File: config.mk
export PLATFORM = ihp-sg13g2
export DESIGN_NAME = mem_wb_stage
export DESIGN_NICKNAME = d
export VERILOG_FILES = /design/src/rtl/mem_wb_stage_pkg.sv /design/src/rtl/mem_wb_ctrl.sv /design/src/rtl/mem_wb_stage.sv
export SDC_FILE = /design/constraint.sdc
export NUM_CORES = 1
export LEC_CHECK = 0
export ABC_CLOCK_PERIOD_IN_PS = 1300
export BUFFER_PORTS_ARGS = -buffer_cell sg13g2_buf_4
export CORE_MARGIN = 25
export CORE_UTILIZATION = 51
export DETAILED_ROUTE_END_ITERATION = 7
export GPL_ROUTABILITY_DRIVEN = 0
export PLACE_DENSITY = 0.83
export SKIP_LAST_GASP = 1
export SLEW_MARGIN = 20
export SYNTH_ARGS = -nofsm -noshare
export SYNTH_HDL_FRONTEND = slang
export SYNTH_SLANG_ARGS = --single-unit
File: constraint.sdc
create_clock -name clk -period 1.3 [get_ports clk]
set_input_delay 0 -clock clk [delete_from_list [all_inputs] [get_ports clk]]
set_output_delay 0 -clock clk [all_outputs]
set_load 0.01 [all_outputs]
File: src/rtl/mem_wb_stage_pkg.sv
// mem_wb_stage_pkg
//   Shared definitions for the MEM/WB boundary of the 16-bit pipeline:
//   default widths, the memory-wait timeout and the control FSM state type.
package mem_wb_stage_pkg;

  localparam int DATA_W_DEF      = 16;
  localparam int REG_SEL_W_DEF   = 3;
  localparam int MEM_TIMEOUT_DEF = 32;

  typedef enum logic [1:0] {
    ST_IDLE     = 2'b00,
    ST_WAIT_MEM = 2'b01,
    ST_HALTED   = 2'b10
  } state_e;

endpackage

File: src/rtl/mem_wb_ctrl.sv
// mem_wb_ctrl
//   Control FSM for the MEM/WB stage: decides when the writeback registers
//   capture, holds the pipeline while a data-memory access is outstanding
//   and detects a memory access that never completes.
//
//   state    | meaning
//   IDLE     | accepting instructions from the MEM stage
//   WAIT_MEM | data-memory access outstanding, pipeline frozen
//   HALTED   | HALT retired, all inputs ignored until reset
//
// Ports:
//   clk, rst   clock, synchronous active-low reset
//   valid_in   MEM stage holds a real instruction
//   mem_acc    instruction performs a data-memory access
//   mem_done   data memory Done
//   halt_in    instruction is HALT
//   stall      combinational freeze of the upstream stages
//   capture    writeback registers load on this edge
//   timeout    access abandoned on this edge, error must be raised
module mem_wb_ctrl
  import mem_wb_stage_pkg::*;
#(
  parameter int MEM_TIMEOUT = MEM_TIMEOUT_DEF
) (
  input  logic clk,
  input  logic rst,
  input  logic valid_in,
  input  logic mem_acc,
  input  logic mem_done,
  input  logic halt_in,
  output logic stall,
  output logic capture,
  output logic timeout
);

  localparam int              CNT_W    = $clog2(MEM_TIMEOUT) + 1;
  localparam logic [CNT_W-1:0] CNT_LAST = CNT_W'(MEM_TIMEOUT - 1);

  state_e           state_q, state_d;
  logic [CNT_W-1:0] cnt_q, cnt_d;

  always_comb begin
    state_d = state_q;
    cnt_d   = cnt_q;
    stall   = 1'b0;
    capture = 1'b0;
    timeout = 1'b0;
    unique case (state_q)
      ST_IDLE: begin
        if (valid_in) begin
          if (mem_acc && !mem_done) begin
            // The entry cycle already counts as one cycle of waiting.
            stall   = 1'b1;
            state_d = ST_WAIT_MEM;
            cnt_d   = CNT_W'(1);
          end else begin
            capture = 1'b1;
            if (halt_in) state_d = ST_HALTED;
          end
        end
      end
      ST_WAIT_MEM: begin
        // Done takes priority over the timeout threshold.
        if (mem_done) begin
          capture = 1'b1;
          cnt_d   = '0;
          state_d = halt_in ? ST_HALTED : ST_IDLE;
        end else if (cnt_q == CNT_LAST) begin
          timeout = 1'b1;
          cnt_d   = '0;
          state_d = ST_IDLE;
        end else begin
          stall = 1'b1;
          cnt_d = cnt_q + CNT_W'(1);
        end
      end
      ST_HALTED: begin
        state_d = ST_HALTED;
      end
      default: begin
        state_d = ST_IDLE;
        cnt_d   = '0;
      end
    endcase
  end

  always_ff @(posedge clk) begin
    if (!rst) begin
      state_q <= ST_IDLE;
      cnt_q   <= '0;
    end else begin
      state_q <= state_d;
      cnt_q   <= cnt_d;
    end
  end

endmodule

File: src/rtl/mem_wb_stage.sv
// mem_wb_stage
//   MEM/WB pipeline boundary. Selects the writeback value, registers it with
//   the destination register and write enable, and freezes the front of the
//   pipeline while a multi-cycle data-memory access is outstanding.
//   Sticky halt and memory-error flags are kept here.
//
// Ports:
//   clk, rst                    clock, synchronous active-low reset
//   valid_in                    MEM stage holds a real instruction
//   aluOutput, readData         ALU result / memory read data
//   memRead, memWrite           load / store
//   memDone, memErr             data memory Done / err
//   memToReg, regWriteEn        writeback select / register write enable
//   writeRegSel, halt_in        destination register / HALT
//   stall_out                   freeze IF/ID/EX/MEM
//   wb_valid, wb_data,
//   wb_regSel, wb_regWrite      registered writeback entry
//   halt_out, err_out           sticky halt / sticky memory error
//
// Optional build macro MEM_WB_STALL_STATS_EN adds saturating 16-bit counters
//   stall_cycles (cycles with stall_out high) and mem_ops (completed accesses).
module mem_wb_stage
  import mem_wb_stage_pkg::*;
#(
  parameter int DATA_W      = DATA_W_DEF,
  parameter int REG_SEL_W   = REG_SEL_W_DEF,
  parameter int MEM_TIMEOUT = MEM_TIMEOUT_DEF
) (
  input  logic                 clk,
  input  logic                 rst,
  input  logic                 valid_in,
  input  logic [DATA_W-1:0]    aluOutput,
  input  logic [DATA_W-1:0]    readData,
  input  logic                 memRead,
  input  logic                 memWrite,
  input  logic                 memDone,
  input  logic                 memErr,
  input  logic                 memToReg,
  input  logic                 regWriteEn,
  input  logic [REG_SEL_W-1:0] writeRegSel,
  input  logic                 halt_in,
  output logic                 stall_out,
  output logic                 wb_valid,
  output logic [DATA_W-1:0]    wb_data,
  output logic [REG_SEL_W-1:0] wb_regSel,
  output logic                 wb_regWrite,
  output logic                 halt_out,
  output logic                 err_out
`ifdef MEM_WB_STALL_STATS_EN
  ,
  output logic [15:0]          stall_cycles,
  output logic [15:0]          mem_ops
`endif
);

  logic mem_acc, capture, timeout, ctrl_stall;

  logic                 wb_valid_q, wb_valid_d;
  logic [DATA_W-1:0]    wb_data_q, wb_data_d;
  logic [REG_SEL_W-1:0] wb_sel_q, wb_sel_d;
  logic                 regwe_q, regwe_d;
  logic                 halt_q, halt_d;
  logic                 err_q, err_d;

  assign mem_acc = valid_in & (memRead | memWrite);

  mem_wb_ctrl #(
    .MEM_TIMEOUT (MEM_TIMEOUT)
  ) u_ctrl (
    .clk      (clk),
    .rst      (rst),
    .valid_in (valid_in),
    .mem_acc  (mem_acc),
    .mem_done (memDone),
    .halt_in  (halt_in),
    .stall    (ctrl_stall),
    .capture  (capture),
    .timeout  (timeout)
  );

  always_comb begin
    wb_valid_d = capture;
    wb_data_d  = wb_data_q;
    wb_sel_d   = wb_sel_q;
    regwe_d    = regwe_q;
    halt_d     = halt_q;
    if (capture) begin
      wb_data_d = memToReg ? readData : aluOutput;
      wb_sel_d  = writeRegSel;
      regwe_d   = regWriteEn;
      halt_d    = halt_q | halt_in;
    end
    // Once halted the inputs are ignored, including a stray memErr.
    err_d = err_q | timeout | (memErr & mem_acc & ~halt_q);
  end

  always_ff @(posedge clk) begin
    if (!rst) begin
      wb_valid_q <= 1'b0;
      wb_data_q  <= '0;
      wb_sel_q   <= '0;
      regwe_q    <= 1'b0;
      halt_q     <= 1'b0;
      err_q      <= 1'b0;
    end else begin
      wb_valid_q <= wb_valid_d;
      wb_data_q  <= wb_data_d;
      wb_sel_q   <= wb_sel_d;
      regwe_q    <= regwe_d;
      halt_q     <= halt_d;
      err_q      <= err_d;
    end
  end

  // While reset is held the outstanding access is abandoned, so the
  // upstream stages must not stay frozen.
  assign stall_out   = ctrl_stall & rst;
  assign wb_valid    = wb_valid_q;
  assign wb_data     = wb_data_q;
  assign wb_regSel   = wb_sel_q;
  assign wb_regWrite = wb_valid_q & regwe_q;
  assign halt_out    = halt_q;
  assign err_out     = err_q;

`ifdef MEM_WB_STALL_STATS_EN
  logic [15:0] stall_cnt_q, stall_cnt_d;
  logic [15:0] ops_cnt_q, ops_cnt_d;

  always_comb begin
    stall_cnt_d = stall_cnt_q;
    ops_cnt_d   = ops_cnt_q;
    if (stall_out && stall_cnt_q != 16'hFFFF) stall_cnt_d = stall_cnt_q + 16'd1;
    if (capture && mem_acc && ops_cnt_q != 16'hFFFF) ops_cnt_d = ops_cnt_q + 16'd1;
  end

  always_ff @(posedge clk) begin
    if (!rst) begin
      stall_cnt_q <= '0;
      ops_cnt_q   <= '0;
    end else begin
      stall_cnt_q <= stall_cnt_d;
      ops_cnt_q   <= ops_cnt_d;
    end
  end

  assign stall_cycles = stall_cnt_q;
  assign mem_ops      = ops_cnt_q;
`endif

endmodule

==> results of run 1 <==
## flip-flops by register name (all words and copies together) (netlist names)
register / cells
wb_data: 16
u_ctrl.cnt_q: 6
wb_regSel: 3
u_ctrl.state_q: 2
err_out: 1
halt_out: 1
regwe_q: 1
wb_valid: 1
## kinds of logic after synthesis
logic type / Yosys count / synth area share (%)
mux: 1 / 0.580
simple gates: 103 / 32.2
buf+inv: 22 / 7.02
xor+xnor: 1 / 0.464
other cells: 1 / 0.232
compound gates: 36 / 11.0
flops: 31 / 48.6
## cell type report
cell class,instances,area (sq um),area share (%)
clock buffer,9,131,2.87
clock inverter,1,5.44,0.120
inverter,10,58.1,1.28
multi-input combinational,141,1380,30.3
sequential,31,1520,33.4
tie,31,225,4.94
timing repair buffer,93,1230,27.1
## synthesized netlist by cell type
cell / count
xnor2_1: 1
a221oi_1: 3
inv_2: 2
buf_8: 4
nor3_2: 16
nor2b_1: 18
nor2_1: 22
buf_1: 6
nand2_1: 10
nor4_1: 2
or2_1: 3
nand4_1: 2
buf_2: 1
mux2_1: 1
inv_1: 8
nor2_2: 1
buf_4: 1
o21ai_1: 6
nand3_1: 2
nor3_1: 4
tiehi: 1
and2_1: 18
a21oi_1: 27
nand2b_1: 4
dfrbpq_1: 31
or3_1: 1
## per-stage QoR
step                      std cells  hold slack (ns)  util, %
final                           316           0.0317     77.4
after floorplan                 225           0.0856        -
after detailed placement        299            0.173     73.1
after global placement          299            0.168     73.1
after global routing            316           0.0248     77.4
after CTS                       315          0.00842     77.1
## placed cells by master (no fill, tap or decap), drive strengths merged, types with 2 or more instances in the layout
cell	count
and2	18
dlygate4sd3	7
nor2b	18
nor3	20
or2	3
o21ai	6
dfrbpq	31
inv	11
tiehi	31
a21oi	27
nand2b	4
buf	95
a221oi	3
nand2	10
nand3	2
nor2	23
nand4	2
nor4	2
## what timing repair did
action / 4_1_cts / 5_1_grt
gates resized for setup: 0 / 0
hold buffers: 6 / 1
setup buffers: 0 / 0
endpoints found under the hold margin: 9 / 1
endpoints found under the setup margin: 0 / 0
## per-layer routing
metal | wire length, microns | track usage (%) | share of wire, %
Metal4 | 27 | 0 | 0.39
Metal2 | 4110 | 16.5 | 60
Metal3 | 2700 | 8.50 | 39
Metal5 | 0 | 0 | 0
## final timing paths
| check | from | endpoint | cells past startpoint |
|---|---|---|---|
| worst max-delay path | u_ctrl.state_q[0] | wb_data[7] | 6 |
| worst min-delay path | valid_in | u_ctrl.state_q[1] | 3 |
| worst max register to register | u_ctrl.state_q[0] | wb_data[7] | 6 |
| worst min register to register | u_ctrl.cnt_q[5] | u_ctrl.cnt_q[5] | 2 |
## worst max-delay path: stages, from the launching register on
cell	delay [ns]
dfrbpq_1	0.20
or3_1	0.16
a221oi_1	0.15
buf_1	0.17
buf_1	0.17
nor2_1	0.07
nor3_2	0.08
## where the power goes
group          total, mW  internal (mW)  switching, mW
registers           1.40           1.37         0.0266
logic              0.368          0.209          0.159
clock network      0.471          0.255          0.217
==> run_results.csv, run 1 <==
group,metric,value,unit
run_status,outcome,"finished clean",
yosys,yosys-top-cells-area,"dfrbpq_1 49%, nor3_2 8.4%, a21oi_1 7.8%",
sta,maxSlewViolCount,0,
power_and_ir_drop,power,2.24,mW
placement,pre_cts_ws,0.190,ns
sta,max_slew_margin,86.0,%
critical_path,cp.arrival,1.22,ns
finish,drive_gt1_share,30.4,%
finish,final_nets,362,
power_and_ir_drop,cellLeakagePower,116,nW
placement,placed_area,4300,sq um
finish,n_fill_cell,269,
global_routing,grt-ovfl-total,0,
clocking,cts_tree,"built",
sta,tns,0,ns
detailed_routing,first_pass_iters,4,
clocking,cts_sinks,31,
floorplan,io_pins,69,
global_routing,grt_pass1_wl,10500,microns
sta,hold_viol,0,
critical_path,required,1.39,ns
clocking,clk_pin_slew,0.04,ns
clocking,cts.htree.levels,3,
yosys,yosys_warnings,1,
floorplan,start_util,53.2,%
yosys,synth_top_area_share,48.6,%
sta,rsz0062_at_grt,"false",
sta,setup-violations-final,0,
yosys,ys_ff_latch,31,
power_and_ir_drop,power.density,492,nW/um^2
critical_path,cp_max_fo,7,
global_routing,grtUsageTotal,6.02,%
floorplan,rows,20,
critical_path,crit_type,"reg2reg",
floorplan,core,5880,sq um
detailed_routing,finalWirelength,6840,microns
finish,area_growth,45.6,%
sta,worstMarginPinSlew,0.350,ns
detailed_routing,viasPerCell,4.86,
critical_path,start_kind,"flip-flop",
worst_hold_path,hp-class,"in2reg",
floorplan,dieWidth,128,microns
detailed_routing,drc,0,
clocking,cts_made_buffers,9,
floorplan,die_h,128,microns
clocking,cts_root_buffer,"buf_4",
global_routing,grt_pass1_vias,1660,
detailed_routing,drt_iter0_markers,99,
global_routing,grt_max_degree,9,
detailed_routing,ant_nets,0,
sta,period_needed,1.13,ns
detailed_routing,routedWlPerCell,21.6,microns
yosys,synth_top_cell_by_area,"dfrbpq_1",
critical_path,crit_path_end_kind,"flip-flop",
yosys,synth_area,3130,sq um
sta,skew,0.00375,ns
yosys,yosys.cell_types.count,26,
power_and_ir_drop,ir_drop,2.75,mV
finish,final_area,4550,sq um
sta,drv_fanout,0,
finish,diodes,0,
clocking,clock_latency,0.22,ns
yosys,avgSynthCellArea,16.0,sq um
floorplan,fp.dieArea,16500,sq um
yosys,yosysSeqAreaShare,48.6,%
placement,port_buffers,68,
critical_path,reg2reg_slack,0.17,ns
floorplan,taps,0,
job,max_cap_violations,0,
global_routing,antenna_found_initial,0,
detailed_routing,via_count,1536,
sta,layout_setup_ws,0.168,ns
placement,dp_hpwl,5780,microns
clocking,clockBufferDepth,2,
yosys,synth_cells,195,
sta,max_freq,883,MHz
sta,fin_crit_sh,87.1,%
Note: power is estimated with default switching activity, not from simulation.
==> run 2, diff against run 1 <==
--- a/config.mk
+++ b/config.mk
@@ -6,12 +6,12 @@
 export NUM_CORES = 1
 export LEC_CHECK = 0
 export ABC_CLOCK_PERIOD_IN_PS = 1300
-export BUFFER_PORTS_ARGS = -buffer_cell sg13g2_buf_4
 export CORE_MARGIN = 25
-export CORE_UTILIZATION = 51
+export CORE_UTILIZATION = 62
 export DETAILED_ROUTE_END_ITERATION = 7
+export DONT_BUFFER_PORTS = 1
 export GPL_ROUTABILITY_DRIVEN = 0
-export PLACE_DENSITY = 0.83
+export PLACE_DENSITY = 0.82
 export SKIP_LAST_GASP = 1
 export SLEW_MARGIN = 20
 export SYNTH_ARGS = -nofsm -noshare
==> run 2 against run 1 <==
Hold slack got worse by 0.031 ns. Wire length fell by 1.3%. Worst setup slack got worse by 0.021 ns. Sequential cell count did not move. First-iteration DRC count rose by 18%. Critical path depth did not move. Critical path type unchanged. Largest cell class unchanged. Largest power group unchanged.
==> run_results.csv, run 2 (synthesized netlist as in run 1, its figures left out) <==
group,metric,value,unit
clocking,cts.htree.levels,3,
job,max_cap_violations,0,
clocking,clock_latency,0.22,ns
finish,final_nets,305,
detailed_routing,wl_metal3,2680,microns
placement,dp_hpwl,5280,microns
sta,max_slew_margin,87.5,%
clocking,cts_made_buffers,9,
floorplan,taps,0,
placement,port_buffers,0,
global_routing,grt-ovfl-total,0,
global_routing,grt_pass1_wl,9960,microns
finish,diodes,0,
detailed_routing,top_layer,"Metal4",
clocking,cts_tree,"built",
sta,max_freq,867,MHz
sta,tns,0,ns
critical_path,required,1.39,ns
floorplan,rows,18,
clocking,clockBufferDepth,2,
detailed_routing,first_pass_iters,4,
worst_hold_path,hp-class,"in2reg",
critical_path,crit_path_end_kind,"flip-flop",
finish,final_cell_mix,"31 x dfrbpq_1, 31 x tiehi, 27 x a21oi_1, 24 x dlygate4sd3_1, 22 x nor2_1",
detailed_routing,drc,0,
sta,skew,0.00246,ns
sta,worstMarginPinSlew,0.314,ns
floorplan,fp.dieArea,14600,sq um
global_routing,grt_pass1_vias,1421,
sta,setup-violations-final,0,
global_routing,grtUsageTotal,6.54,%
sta,period_needed,1.15,ns
finish,fin_util,79.1,%
critical_path,start_kind,"flip-flop",
floorplan,io_pins,69,
global_routing,grt_max_degree,33,
detailed_routing,wl_metal4,253,microns
finish,largest_reg_flops,16,
clocking,post-cts-setup-buffers,0,
detailed_routing,drt_iter0_markers,117,
floorplan,die_h,121,microns
clocking,cts_sinks,31,
sta,holdWs,0.000646,ns
clocking,clk_pin_slew,0.04,ns
detailed_routing,ant_nets,0,
critical_path,cp_max_fo,8,
sta,drv_fanout,0,
clocking,cts_root_buffer,"buf_4",
sta,fin_crit_sh,88.7,%
power_and_ir_drop,power.density,561,nW/um^2
global_routing,antenna_found_initial,0,
placement,placed_area,3270,sq um
critical_path,crit_type,"reg2reg",
detailed_routing,finalWirelength,6750,microns
floorplan,start_util,65.1,%
finish,area_growth,21.5,%
critical_path,cp.arrival,1.25,ns
detailed_routing,viasPerCell,5.59,
power_and_ir_drop,ir_drop,4.32,mV
detailed_routing,via_count,1447,
sta,maxSlewViolCount,0,
power_and_ir_drop,cellLeakagePower,86.5,nW
detailed_routing,routedWlPerCell,26.1,microns
floorplan,dieWidth,121,microns
finish,drive_gt1_share,11.2,%
run_status,outcome,"finished clean",
finish,final_area,3800,sq um
detailed_routing,route.layer.metal2.wl,3820,microns
floorplan,core,4800,sq um
sta,rsz0062_at_grt,"false",
sta,hold_viol,0,
==> run 2: through the flow <==
stage	instances	setup slack [ns]	total power [mW]
after floorplan	225	0.364	1.60
after global placement	225	0.209	1.61
after detailed placement	225	0.155	1.62
after CTS	258	0.135	2.15
after global routing	259	0.0235	2.22
final	259	0.147	2.13
==> run 2: final timing paths <==
path	start	slack [ns]	cells past startpoint	end
worst min register to register	u_ctrl.cnt_q[5]	0.29	2	u_ctrl.cnt_q[5]
worst max-delay path	u_ctrl.state_q[0]	0.15	6	wb_data[5]
worst min-delay path	memToReg	0.0006	3	wb_data[3]
worst max register to register	u_ctrl.state_q[0]	0.15	6	wb_data[5]
==> run 2: cell type report <==
class | count | area [sq um]
clock buffers | 9 | 131
clock inverters | 1 | 5.44
fillers | 202 | 1000
inverters | 10 | 58.1
multi-input cells | 141 | 1380
flip-flops and latches | 31 | 1520
tie cells | 31 | 225
repair buffers | 36 | 481
==> run 2: worst max-delay path, stage by stage (launching register included) <==
cell      delay (ns)
dfrbpq_1        0.21
or3_1           0.16
a221oi_1        0.15
buf_1           0.17
buf_1           0.17
nor2_1          0.09
nor3_2          0.09
==> run 2: where the power goes <==
group          internal, mW  total, mW  switching [mW]
clock network         0.255      0.470           0.215
registers              1.37       1.42          0.0463
logic                 0.124      0.241           0.117
total                  1.75       2.13           0.379
==> run 2: timing repair <==
action                    4_1_cts  5_1_grt
hold buffers                   23        1
hold endpoints to repair       24        1
resized for setup               0        0
==> run 2: routing by layer <==
layer / GRT usage, % / vias to the layer above
Metal1: - / 766
Metal2: 18.1 / 636
Metal3: 9.14 / 45
Metal4: 0 / 0
Metal5: 0 / -
==> run 3, diff against run 2 <==
--- a/config.mk
+++ b/config.mk
@@ -5,6 +5,7 @@
 export SDC_FILE = /design/constraint.sdc
 export NUM_CORES = 1
 export LEC_CHECK = 0
+export ABC_AREA = 1
 export ABC_CLOCK_PERIOD_IN_PS = 1300
 export CORE_MARGIN = 25
 export CORE_UTILIZATION = 62
==> run 3 against run 2 <==
Final cell count increased by 13%. Wire length decreased by 2.1%. Largest cell class unchanged. Cell area increased by 0.19%. Sequential cell count unchanged. Clock power about the same. Synthesized cell count increased by 25%. Clock skew increased by 0.0016 ns. Global-route usage decreased by 0.77 points.
==> run_results.csv, run 3 <==
group,metric,value,unit
critical_path,path_cells,"nor2_1 > nand3_1 > buf_1 > buf_1 > nand3_1 > nand2_1 > nor2b_2",
sta,rsz0062_at_grt,"false",
detailed_routing,ant_nets,0,
floorplan,dieWidth,123,microns
critical_path,start_kind,"flip-flop",
yosys,yosys.cell_types.count,17,
power_and_ir_drop,p_seq_share,66.1,%
run_status,outcome,"finished clean",
power_and_ir_drop,switching_share,18.8,%
clocking,cts_made_buffers,9,
yosys,synth_top_cell_by_area,"dfrbpq_1",
detailed_routing,drc,0,
worst_hold_path,hp-class,"in2reg",
power_and_ir_drop,ir_drop,12.2,mV
finish,final_area,3810,sq um
yosys,yosys_warnings,1,
yosys,synth_cells,243,
finish,fin_util,77.2,%
yosys,avgSynthCellArea,13.7,sq um
detailed_routing,first_pass_iters,4,
floorplan,rows,18,
critical_path,cp-endpoint,"wb_data[10]",
critical_path,critPathBufInv,2,
global_routing,grt_pass1_vias,1485,
critical_path,path_delay_family,"simple AND/OR/NAND/NOR gates",
yosys,yosys-top-cells-area,"dfrbpq_1 46%, nor2b_1 9.6%, nand2_1 7.7%",
power_and_ir_drop,power.density,576,nW/um^2
critical_path,worstReg2RegStart,"u_ctrl.state_q[0]",
detailed_routing,drt_iter0_markers,58,
floorplan,fp.dieArea,15200,sq um
sta,worstMarginPinSlew,0.182,ns
yosys,synthFlopType,"dfrbpq_1",
critical_path,cp_max_fo,8,
critical_path,critPathLaunch,"u_ctrl.state_q[0]",
sta,max_slew_margin,92.7,%
floorplan,io_pins,69,
power_and_ir_drop,power.switching,411,uW
sta,maxSlewViolCount,0,
detailed_routing,viasPerCell,5.03,
detailed_routing,routedWlPerCell,22.6,microns
global_routing,grt-ovfl-total,0,
floorplan,taps,0,
finish,area_growth,14.7,%
placement,dp_hpwl,5080,microns
placement,placed_area,3450,sq um
clocking,cts_root_buffer,"buf_4",
critical_path,cp.arrival,1.18,ns
clocking,cts.htree.levels,3,
critical_path,reg2reg_slack,0.21,ns
sta,setup-violations-final,0,
sta,drv_fanout,0,
global_routing,grt_max_degree,33,
critical_path,crit_path_top_delay_cell,"dfrbpq_1",
power_and_ir_drop,power_frac_clock,21.3,%
sta,tns,0,ns
clocking,cts_tree,"built",
critical_path,required,1.39,ns
power_and_ir_drop,power_frac_comb,12.6,%
critical_path,crit_type,"reg2reg",
yosys,synth_top_area_share,45.8,%
global_routing,grtUsageTotal,5.76,%
detailed_routing,via_count,1473,
sta,max_freq,919,MHz
sta,fin_crit_sh,83.7,%
sta,hold_viol,0,
job,max_cap_violations,0,
finish,final_nets,339,
clocking,ctsResizeCount,0,
critical_path,cp.depth,7,
yosys,synth_area,3320,sq um
power_and_ir_drop,cellLeakagePower,92.7,nW
power_and_ir_drop,power.internal,1.78,mW
finish,largest_reg_flops,16,
clocking,clock_latency,0.21,ns
detailed_routing,finalWirelength,6610,microns
clocking,clockBufferDepth,2,
finish,drive_gt1_share,10.6,%
floorplan,core,4930,sq um
yosys,yosysSeqAreaShare,45.8,%
clocking,cts_sinks,31,
critical_path,reg2reg_depth,7,
critical_path,r2r-end,"wb_data[10]",
clocking,post-cts-setup-buffers,0,
sta,skew,0.00409,ns
global_routing,grt_pass1_wl,9710,microns
clocking,holdBufCountCts,9,
sta,period_needed,1.09,ns
critical_path,crit_path_end_kind,"flip-flop",
yosys,synth_common_cells,"35 x nand2_1, 35 x nor2b_1, 31 x dfrbpq_1, 31 x inv_1, 28 x nand3_1",
placement,port_buffers,0,
floorplan,die_h,123,microns
clocking,clk_pin_slew,0.04,ns
critical_path,max_stage_delay,0.20,ns
finish,final_cell_mix,"35 x nand2_1, 35 x nor2b_1, 32 x inv_1, 31 x dfrbpq_1, 31 x tiehi",
power_and_ir_drop,power,2.19,mW
finish,diodes,0,
global_routing,antenna_found_initial,0,
floorplan,start_util,67.3,%
yosys,ys_ff_latch,31,
-- run 3: changes by cell type after synthesis, moves of 4 or more --
| cell | previous run | this run |
|---|---|---|
| nor2b_2 | 0 | 5 |
| and2_1 | 18 | 0 |
| nor2b_1 | 18 | 35 |
| inv_1 | 8 | 31 |
| buf_1 | 6 | 10 |
| nand3_1 | 2 | 28 |
| nor2_1 | 22 | 9 |
| nand2_1 | 10 | 35 |
| nor3_2 | 16 | 0 |
| nand2_2 | 0 | 14 |
-- run 3: cells by family (layout without fill, tap and decap cells) --
group                  count (synthesis)  after routing  share of synthesized area (%)
buffers and inverters                 46             66                           9.51
and+or+nand+nor                      134            134                           36.0
DFF                                   31             31                           45.8
other                                  1             31                          0.219
AOI/OAI and AO/OA                     31             31                           8.47
-- run 3: worst min-delay path: stages --
cell and delay, ns:
a21oi_1 0.07, nand2_2 0.05, nor2b_1 0.06
-- run 3: power by group through the flow --
stage	logic (mW)	clock network, mW	registers, mW
2_1_floorplan	0.233	0	1.45
3_3_place_gp	0.234	0	1.47
3_5_place_dp	0.240	0	1.47
4_1_cts	0.266	0.486	1.45
5_1_grt	0.310	0.518	1.46
6_report	0.276	0.467	1.45
-- run 3: per-layer routing --
metal   vias to the layer above  global-route usage (%)  routed length [microns]
Metal1                      848                       -                        -
Metal2                      616                    13.6                     3350
Metal3                        9                    9.86                     3200
Metal4                        0                       0                       64
Metal5                        -                       0                        0
-- run 3: cell type report --
cell class	instances	area, sq um
clock buffer	9	131
clock inverter	1	5.44
fill	220	1120
inverter	31	169
multi-input combinational	165	1480
sequential	31	1520
tie	31	225
timing repair buffer	25	281
-- run 3: worst min-delay path by stage --
stage | cells after the start | start | slack, ns | to
2_1_floorplan | 2 | halt_in | 0.10 | halt_out
3_3_place_gp | 2 | rst | 0.10 | wb_data[15]
3_5_place_dp | 2 | rst | 0.11 | regwe_q
4_1_cts | 3 | readData[11] | 0.002 | wb_data[11]
5_1_grt | 3 | readData[4] | 0.003 | wb_data[4]
6_report | 3 | memToReg | 0.008 | wb_data[15]
-- run 3: stage by stage --
step / hold WS (ns) / cells / setup slack, ns
floorplan: 0.101 / 273 / 0.452
global placement: 0.102 / 267 / 0.269
detailed placement: 0.105 / 267 / 0.232
CTS: 0.00241 / 286 / 0.0882
global route: 0.00341 / 293 / 0.112
finish: 0.00828 / 293 / 0.211
